**src/rtl/lfsr_pkg.sv**
```systemverilog
// rtl/lfsr_pkg.sv - shared constants and state enum for the lfsr8 seed path
package lfsr_pkg;

  // Width of the lfsr8 state register and of every seed byte
  localparam int STATE_W = 8;

  // Seed used when a string folds to all-zero (an all-zero LFSR state locks up)
  localparam logic [STATE_W-1:0] FALLBACK_SEED_DEFAULT = 8'h01;

  // Seed loader control states
  typedef enum logic {
    ACCUM = 1'b0,
    LOAD  = 1'b1
  } state_t;

endpackage

```
**src/rtl/seed_fold.sv**
```systemverilog
// rtl/seed_fold.sv - one fold step of a character into the seed accumulator (SEED_LOADER_ROTATE_EN selects rotate-xor)
module seed_fold
  import lfsr_pkg::*;
(
  input  logic [STATE_W-1:0] acc,
  input  logic [STATE_W-1:0] data,
  output logic [STATE_W-1:0] next_acc
);

`ifdef SEED_LOADER_ROTATE_EN
  // Rotating before the xor makes the seed depend on character order
  assign next_acc = {acc[STATE_W-2:0], acc[STATE_W-1]} ^ data;
`else
  // Plain xor: the seed depends only on the multiset of characters
  assign next_acc = acc ^ data;
`endif

endmodule

```
**src/rtl/seed_loader.sv**
```systemverilog
// rtl/seed_loader.sv - folds a character stream into an lfsr8 seed and pulses load_seed (SEED_LOADER_ROTATE_EN selects rotate-xor fold)
module seed_loader
  import lfsr_pkg::*;
#(
  parameter int                 MAX_LEN       = 32,
  parameter logic [STATE_W-1:0] FALLBACK_SEED = FALLBACK_SEED_DEFAULT
) (
  input  logic                           clk,
  input  logic                           rst,
  input  logic                           in_valid,
  output logic                           in_ready,
  input  logic [STATE_W-1:0]             in_data,
  input  logic                           in_last,
  output logic [STATE_W-1:0]             seed,
  output logic                           load_seed,
  output logic [$clog2(MAX_LEN+1)-1:0]   char_count,
  output logic                           overflow
);

  localparam int CW = $clog2(MAX_LEN + 1);

  state_t             state;
  logic [STATE_W-1:0] acc;
  // Set after a completed string: the next accepted byte starts a fresh fold,
  // while the visible results of the previous string stay untouched until then.
  logic               fresh;

  logic               take;
  logic               full;
  logic               counted;
  logic [STATE_W-1:0] acc_base;
  logic [STATE_W-1:0] folded;
  logic [STATE_W-1:0] acc_next;
  logic [CW-1:0]      cnt_base;
  logic               ovf_base;

  assign in_ready = (state == ACCUM) && !rst;
  assign take     = in_valid && in_ready;

  assign acc_base = fresh ? '0   : acc;
  assign cnt_base = fresh ? '0   : char_count;
  assign ovf_base = fresh ? 1'b0 : overflow;

  assign full     = (cnt_base == CW'(MAX_LEN));
  assign counted  = (in_data != '0) && !full;

  seed_fold u_fold (
    .acc      (acc_base),
    .data     (in_data),
    .next_acc (folded)
  );

  assign acc_next = counted ? folded : acc_base;

  // Control FSM: accumulate characters, then spend one cycle presenting the seed
  always_ff @(posedge clk) begin
    if (rst) begin
      state      <= ACCUM;
      acc        <= '0;
      fresh      <= 1'b0;
      seed       <= FALLBACK_SEED;
      load_seed  <= 1'b0;
      char_count <= '0;
      overflow   <= 1'b0;
    end else begin
      case (state)
        ACCUM: begin
          load_seed <= 1'b0;
          if (take) begin
            acc        <= acc_next;
            char_count <= counted ? cnt_base + CW'(1) : cnt_base;
            overflow   <= ovf_base | ((in_data != '0) && full);
            fresh      <= in_last;
            if (in_last) begin
              seed      <= (acc_next == '0) ? FALLBACK_SEED : acc_next;
              load_seed <= 1'b1;
              state     <= LOAD;
            end
          end
        end
        LOAD: begin
          load_seed <= 1'b0;
          state     <= ACCUM;
        end
        default: begin
          load_seed <= 1'b0;
          state     <= ACCUM;
        end
      endcase
    end
  end

endmodule

```
**config.mk**
```make
export PLATFORM = asap7
export DESIGN_NAME = seed_loader
export DESIGN_NICKNAME = d
export VERILOG_FILES = /design/src/rtl/lfsr_pkg.sv /design/src/rtl/seed_fold.sv /design/src/rtl/seed_loader.sv
export SDC_FILE = /design/constraint.sdc
export NUM_CORES = 1
export LEC_CHECK = 0
export ABC_AREA = 1
export BUFFER_PORTS_ARGS = -buffer_cell BUFx2_ASAP7_75t_R
export CAP_MARGIN = 20
export CORE_ASPECT_RATIO = 1.4
export CORE_MARGIN = 1
export CORE_UTILIZATION = 50
export CORNER = WC
export DETAILED_ROUTE_END_ITERATION = 10
export PLACE_DENSITY_LB_ADDON = 0.3
export SLEW_MARGIN = 20
export SYNTH_ARGS = -nofsm -noshare
export SYNTH_HDL_FRONTEND = slang
export SYNTH_HIERARCHICAL = 1
export SYNTH_MINIMUM_KEEP_SIZE = 0
export SYNTH_SLANG_ARGS = --single-unit
```
**constraint.sdc**
```tcl
# times in ps, capacitances in fF
create_clock -name clk -period 370 [get_ports clk]
set_clock_uncertainty 15 [all_clocks]
set_input_delay 55.5 -clock clk [delete_from_list [all_inputs] [get_ports clk]]
set_output_delay 55.5 -clock clk [all_outputs]
set_load 2 [all_outputs]
```
==> metrics.txt, run 1 <==
status finished with violations; violated checks setup timing; Detailed Routing Iterations Pass 1 2; Max stage delay on crit path 111 ps; total CTS buffers 3; Ant. Diodes 0; CTS Root Cell BUFx2; vias per std cell 5.56; syn nets 209; Final Slew Violations 0; synth top area cells DFFHQNx1 (30%), AOI21x1 (10%), NOR2x1 (7.6%); CP required 410 ps; largest net degree at the start of global routing 19; share of the yosys chip area belonging to registers 30.2%; IO Port Bufs 28; register area 7.29 um^2; number of max-cap violations 0; Overflow after GRT 0; DRT iter0 DRCs 12; Max VDD drop 5.28 mV; Syn Inst Count 197; Worst EP arrival 464 ps; die area 80.5 um^2; capture point of the worst reg-to-reg path seed[0]; CTS Sinks 25; Final setup viols 22; clock transition at the registers of the reported paths 72 ps; P_leak 437 nW; placed cell count 312; multi-input logic area 14.7 um^2; Worst setup EP type flop; count of non-filler cells in the finished layout 326; Worst path depth 11; Worst path most repeated cell NOR2x2; CTS HTree Levels 1; Row Count 30; critical path's slowest cell DFFHQNx1; vias in the first global route 1894; # IOs 29; Filler cells 259; DRC Markers 0; Top delay family on crit path flip-flops; cells along the critical path INVx4 > BUFx12f > NOR2x2 > XOR2x1 > INVx1 > AOI211x1 > NOR2x2 > NAND2x2 > NOR2x1 > AOI21x1 > OAI21x1; setup TNS -650 ps; Detailed Route WL 492 um; Synth warnings 33; Worst setup SP type flop; Worst Path Buf+Inv 3; max_slew headroom 62.1%; share of layout cells above drive strength 1 45.1%; Hold Crit Class in2reg; CP Max Fanout 5; area leader, netlist DFFHQNx1; Die H 10.2 um; most frequent cells in the layout BUFx2 (62), INVx1 (26), DFFHQNx1 (25); Yosys top cell area share 30.2%; CTS Buffer Depth 2; reg2reg setup slack -54 ps; CTS tree done; starting density of the core 51.2%; Worst Setup SP fresh; Worst setup endpoint seed[0]; DP HPWL 379 um; gpl congestion 0.511; leading cell type in the layout, fill and taps excluded BUFx2; DR vias 1814; Avg Inst Size Synth 0.123 um^2; final worst path period share 114%; post-route ant nets 0; worst r2r src fresh; Area growth syn-to-layout 33.9%; critical path class reg2reg; Final Hold Viols 0; Final Critical Period 424 ps; Worst Reg-to-Reg Cells 11; Max Fclk 2360 MHz; power per cell area 5120 nW/um^2; Core Area 47.2 um^2; final worst slack -53.6 ps; mapped cell area 24.2 um^2; gr usage total 8.17%; post-synth cell types 26; Die X-Extent 7.88 um; first-pass GRT wire length 827 um; Clock Latency Late Sink 77 ps; slew of the pin with the lowest slew margin 121 ps; Layout Nets 279; Synth Register Bits 25; RSZ-0062 raised after global routing true; post-DR wirelength/cell 1.51 um
through the flow:
| stage | utilization [%] | total power, mW | worst slack (ps) | area [um^2] | hold WS [ps] |
|---|---|---|---|---|---|
| after global routing | 68.5 | 0.171 | -64.4 | 32.4 | 15.8 |
| after global placement | 63.3 | 0.115 | -39.0 | 29.9 | 81.2 |
| after detailed placement | 63.3 | 0.115 | -45.3 | 29.9 | 81.5 |
| final | 68.5 | 0.166 | -53.6 | 32.4 | 22.6 |
| after floorplan | - | 0.103 | -53.4 | 24.2 | 53.7 |
| after CTS | 68.0 | 0.166 | -47.4 | 32.1 | 20.4 |
cell usage after synthesis (all sizes together):
cell type   n
BUF        13
NOR2       29
DFFHQN     25
AO32        1
NAND2      14
XOR2        8
NOR3        2
AO21       16
AOI22       1
AOI21      21
OA21        8
OA211       5
AND2        2
OAI21       3
INV        32
AOI211      7
OR3         4
AND3        6
cells by family (layout without fill, tap and decap cells):
logic type | after synthesis | count (layout) | synth area share, %
compound gates | 62 | 62 | 29.3
simple gates | 57 | 58 | 23.6
buf+inv | 45 | 113 | 11.1
flops | 25 | 25 | 30.2
xor+xnor | 8 | 8 | 5.79
worst min-delay path: stages:
cell and delay, ps:
BUFx2 19, BUFx2 29, AO21x1 30, AOI21x1 13
worst min path at each step:
| stage | start | endpoint | slack, ps | cells past startpoint |
|---|---|---|---|---|
| after floorplan | rst | seed[2] | 54 | 2 |
| after global placement | in_last | state | 81 | 2 |
| after detailed placement | in_last | state | 82 | 2 |
| after CTS | in_valid | char_count[5] | 20 | 4 |
| after global routing | in_valid | char_count[5] | 16 | 4 |
| final | in_valid | char_count[5] | 23 | 4 |
sequential cells by signal, summed over array words and instances (netlist names):
| name | count |
|---|---|
| char_count | 6 |
| acc | 8 |
| seed | 8 |
| overflow | 1 |
| state | 1 |
| fresh | 1 |
layout make-up:
class,instances,share of cell area (%)
Clock buffer,4,2.03
Inverter,32,4.73
Multi-Input combinational cell,128,45.5
Sequential cell,25,22.5
Tap cell,60,5.41
Timing Repair Buffer,77,19.9
per-layer routing:
layer | part of all wire (%) | vias up | wire, um | global-route usage (%)
M3 | 57 | 57 | 281 | 19.3
M4 | 4.5 | 20 | 22 | 1.71
M1 | - | 761 | - | -
M7 | 0 | - | 0 | 0
M2 | 34 | 976 | 169 | 15.9
M5 | 3.5 | 0 | 17 | 2.22
M6 | 0 | 0 | 0 | 0
power breakdown:
group          switching [mW]  total (mW)  leakage (nW)  internal [mW]
Sequential            0.00253      0.0696          67.4         0.0670
Combinational          0.0245      0.0476           357         0.0227
Clock                  0.0205      0.0484          12.7         0.0278
what timing repair did:
action,4_1_cts,5_1_grt
setup endpoints to repair,21,25
cloned,2,0
hold buffers,4,0
endpoints found under the hold margin,6,0
gates resized for setup,25,7
pin swaps,20,11
setup buffers,2,3
No activity file was read; power rests on OpenSTA's default activity.
==> run 2: changes to the inputs <==
CORE_ASPECT_RATIO = 1.2   (was 1.4)
GPL_TIMING_DRIVEN = 0   (was not set)
==> metrics.txt, run 2 (same netlist as run 1, synthesis figures left out) <==
first-pass GRT wire length 794 um; final worst slack -51.2 ps; DP HPWL 332 um; Final Slew Violations 0; Worst EP arrival 472 ps; starting density of the core 52.5%; Overflow after GRT 0; register area 7.29 um^2; Final Instance Area 31.3 um^2; Worst setup EP type flop; CP required 421 ps; gr usage total 8.12%; CTS Root Cell BUFx2; CP Max Fanout 5; P_leak 423 nW; utilization after layout 68.1%; Worst Reg-to-Reg Cells 11; CTS Sinks 25; post-DR wirelength/cell 1.61 um; placed inst area 27.8 um^2; Max VDD drop 1.93 mV; vias per std cell 6.01; CTS HTree Levels 1; final worst path period share 114%; Layout Nets 266; Area growth syn-to-layout 29.7%; vias in the first global route 1784; number of max-cap violations 0; largest net degree at the start of global routing 16; power per cell area 5260 nW/um^2; count of non-filler cells in the finished layout 307; WHS Path Cells 3; status finished with violations; Worst setup SP type flop; CTS Buffer Depth 2; total CTS buffers 3; Max Fclk 2370 MHz; Final setup viols 21; DRC Markers 0; Core Area 46.1 um^2; violated checks setup timing; clock transition at the registers of the reported paths 74 ps; Die H 9.62 um; Final Critical Period 421 ps; multi-input logic area 14.6 um^2; critical path class reg2reg; leading cell type in the layout, fill and taps excluded BUFx2; post-route ant nets 0; share of layout cells above drive strength 1 41.5%; Final Hold Viols 0; Filler cells 247; # IOs 29; slew of the pin with the lowest slew margin 91.5 ps; RSZ-0062 raised after global routing true; die area 80.3 um^2; Hold Crit Class in2reg; gpl congestion 0.486; Detailed Routing Iterations Pass 1 2; DRT iter0 DRCs 26; Die X-Extent 8.35 um; DR vias 1846; Tot Pwr 165 uW; Row Count 27; Clock Latency Late Sink 79 ps; placed cell count 279; max_slew headroom 71.4%; IO Port Bufs 28; CTS tree done; Ant. Diodes 0; most frequent cells in the layout BUFx2 (47), INVx1 (27), DFFHQNx1 (25); Detailed Route WL 493 um; biggest regs acc (8), seed (8), char_count (6)
==> run 2: changes by cell type in the layout (fill, tap and decap cells not counted), sizes merged <==
cell | before | now
BUF | 81 | 69
NAND2 | 15 | 14
==> run 2: layer usage <==
layer / up-vias / wire, um / GRT usage, %
M7: - / 0 / 0
M4: 24 / 40 / 2.11
M1: 733 / - / -
M2: 993 / 171 / 15.4
M3: 96 / 260 / 18.2
M6: 0 / 0 / 0
M5: 0 / 22 / 3.47
==> run 2: path summary, 6_finish.rpt <==
kind,slack [ps],from,end
max,-51,fresh,seed[0]
min,18,in_last,state
max reg2reg,-51,fresh,seed[0]
min reg2reg,82,seed[3],seed[3]
==> run 2: metrics by stage <==
| step | setup TNS (ps) | hold slack [ps] | setup WS, ps |
|---|---|---|---|
| 2_1_floorplan | -353 | 53.7 | -53.4 |
| 3_3_place_gp | -1248 | 82.6 | -87.1 |
| 3_5_place_dp | -1251 | 83.3 | -89.0 |
| 4_1_cts | -666 | 18.4 | -51.5 |
| 5_1_grt | -927 | 14.7 | -64.3 |
| 6_report | -658 | 17.7 | -51.2 |
==> run 2: critical path, cell delays in order (launching register included) <==
cell and delay (ps):
DFFHQNx1 110, INVx4 30, AOI21x1 31, NOR2x2 33, NAND2x2 32, BUFx6f 36
AOI21x1 20, NOR2x2 23, NAND2x1 19, NOR2x1 20, AOI21x1 17, OAI21x1 19
==> run 2: area by class of cell <==
| class | instances | area share (%) |
|---|---|---|
| plain buffers | 9 | 3.35 |
| clock buffers | 4 | 2.09 |
| inverters | 32 | 4.98 |
| multi-input cells | 127 | 46.6 |
| flip-flops and latches | 25 | 23.3 |
| well taps | 54 | 5.02 |
| repair buffers | 56 | 14.7 |
==> run 2: timing repair <==
| item | 4_1_cts | 5_1_grt |
|---|---|---|
| setup buffers | 23 | 2 |
| hold buffers | 2 | 0 |
| hold endpoints to repair | 2 | 0 |
| pin swaps | 16 | 6 |
| endpoints found under the setup margin | 24 | 24 |
| gates resized for setup | 21 | 4 |
| cloned | 1 | 0 |
==> run 2: power breakdown <==
part / switching (mW) / internal (mW) / total (mW)
sequential: 0.00266 / 0.0671 / 0.0698
clock: 0.0213 / 0.0278 / 0.0492
combinational: 0.0239 / 0.0215 / 0.0457
total: 0.0479 / 0.116 / 0.165
==> run 3: changes to the inputs <==
PLACE_DENSITY = 0.76   (was not set)
PLACE_DENSITY_LB_ADDON = not set   (was 0.3)
==> metrics.txt, run 3 (same netlist as run 1, synthesis figures left out) <==
critical path class reg2reg; first-pass GRT wire length 797 um; utilization after layout 69.6%; Final Slew Violations 0; clock transition at the registers of the reported paths 76 ps; WHS 18.8 ps; CTS Buffer Depth 2; Row Count 27; vias per std cell 5.92; most frequent cells in the layout BUFx2 (49), INVx1 (26), DFFHQNx1 (25); vias in the first global route 1747; Final Critical Period 429 ps; number of max-cap violations 0; Worst path most repeated cell AOI21x1; Die H 9.62 um; critical path's slowest cell DFFHQNx1; final worst slack -58.6 ps; Final Hold Viols 0; Final setup viols 23; final worst path period share 116%; RSZ-0062 raised after global routing true; power per cell area 5200 nW/um^2; status finished with violations; Overflow after GRT 0; Layout Nets 272; DP HPWL 332 um; violated checks setup timing; CTS HTree Levels 1; cells along the critical path INVx4 > AOI21x1 > NOR2x2 > NAND2x2 > BUFx3 > AOI21x1 > NOR2x1 > OA211x2 > BUFx2; total CTS buffers 3; CTS tree done; DR vias 1854; DRC Markers 0; CP required 424 ps; P_leak 447 nW; count of non-filler cells in the finished layout 313; Die X-Extent 8.35 um; Worst setup EP type flop; biggest regs acc (8), seed (8), char_count (6); Max Fclk 2330 MHz; Ant. Diodes 0; CTS Root Cell BUFx2; Worst EP arrival 483 ps; max_slew headroom 72.3%; Clock Latency Late Sink 79 ps; DRT iter0 DRCs 20; die area 80.3 um^2; post-route ant nets 0; CP Max Fanout 5; Max VDD drop 1.85 mV; Hold Crit Class in2reg; gpl congestion 0.512; Detailed Route WL 495 um; placed cell count 279; CTS Sinks 25; gr usage total 8.01%; slew of the pin with the lowest slew margin 88.6 ps; Detailed Routing Iterations Pass 1 2; share of layout cells above drive strength 1 43.6%; IO Port Bufs 28; post-DR wirelength/cell 1.58 um; leading cell type in the layout, fill and taps excluded BUFx2; Core Area 46.1 um^2; Max stage delay on crit path 118 ps; Worst setup SP type flop; Area growth syn-to-layout 32.6%; largest net degree at the start of global routing 16; starting density of the core 52.5%; # IOs 29
run 3: cell count changes in the layout (fill, tap and decap cells not counted):
cell / delta
BUFx6f: +3
BUFx2: +2
BUFx3: +2
NOR2x1: -2
NOR2x2: +2
BUFx4f: -1
INVx1: -1
INVx2: +1
INVx3: +1
INVx4: -1
NAND2x1: +1
NAND2x2: -1
run 3: routing by layer:
metal / part of all wire, % / vias up / wire (um) / GRT usage, %
M7: 0 / - / 0 / 0
M6: 0 / 0 / 0 / 0
M5: 2.2 / 0 / 11 / 1.82
M4: 7.9 / 17 / 39 / 2.11
M3: 55 / 82 / 270 / 18.0
M2: 35 / 1010 / 173 / 16.5
M1: - / 745 / - / -
run 3: path summary, 6_finish.rpt:
path,from,to,slack [ps],cells past startpoint
max reg2reg,fresh,acc[6],-59,9
min,in_last,state,19,3
min reg2reg,seed[2],seed[2],82,2
max,fresh,acc[6],-59,9
run 3: cell type report:
cell class	instances	area [um^2]
sequential	25	7.29
inverter	32	1.56
fill	245	14.0
timing repair buffer	59	5.02
tap	54	1.57
multi-input combinational	127	14.7
buffer	12	1.28
clock buffer	4	0.656
run 3: report_power, final:
group / internal [mW] / switching [mW] / total [mW]
logic: 0.0231 / 0.0242 / 0.0477
clock network: 0.0278 / 0.0213 / 0.0491
registers: 0.0671 / 0.00281 / 0.0699
total: 0.118 / 0.0483 / 0.167
run 3: stage by stage:
step	setup TNS [ps]	total power, mW	setup slack [ps]	instance area, um^2
after floorplan	-353	0.103	-53.4	24.2
after global placement	-1172	0.110	-83.0	27.8
after detailed placement	-1185	0.111	-84.3	27.8
after CTS	-971	0.166	-60.0	31.5
after global routing	-1350	0.171	-72.9	32.0
final	-1025	0.167	-58.6	32.0
run 3: what timing repair did:
item | in CTS | in global routing
setup buffers | 24 | 5
gates cloned | 1 | 0
hold buffers | 2 | 0
resized for setup | 20 | 10
pin swaps | 12 | 8
endpoints found under the setup margin | 24 | 26
hold endpoints to repair | 2 | 0
run 3: worst max-delay path: cells and delay by family, from the launching register on:
| kind | cells | cell delay (ps) |
|---|---|---|
| compound gates | 3 | 98 |
| buf+inv | 3 | 97 |
| simple gates | 3 | 88 |
| flops | 1 | 118 |
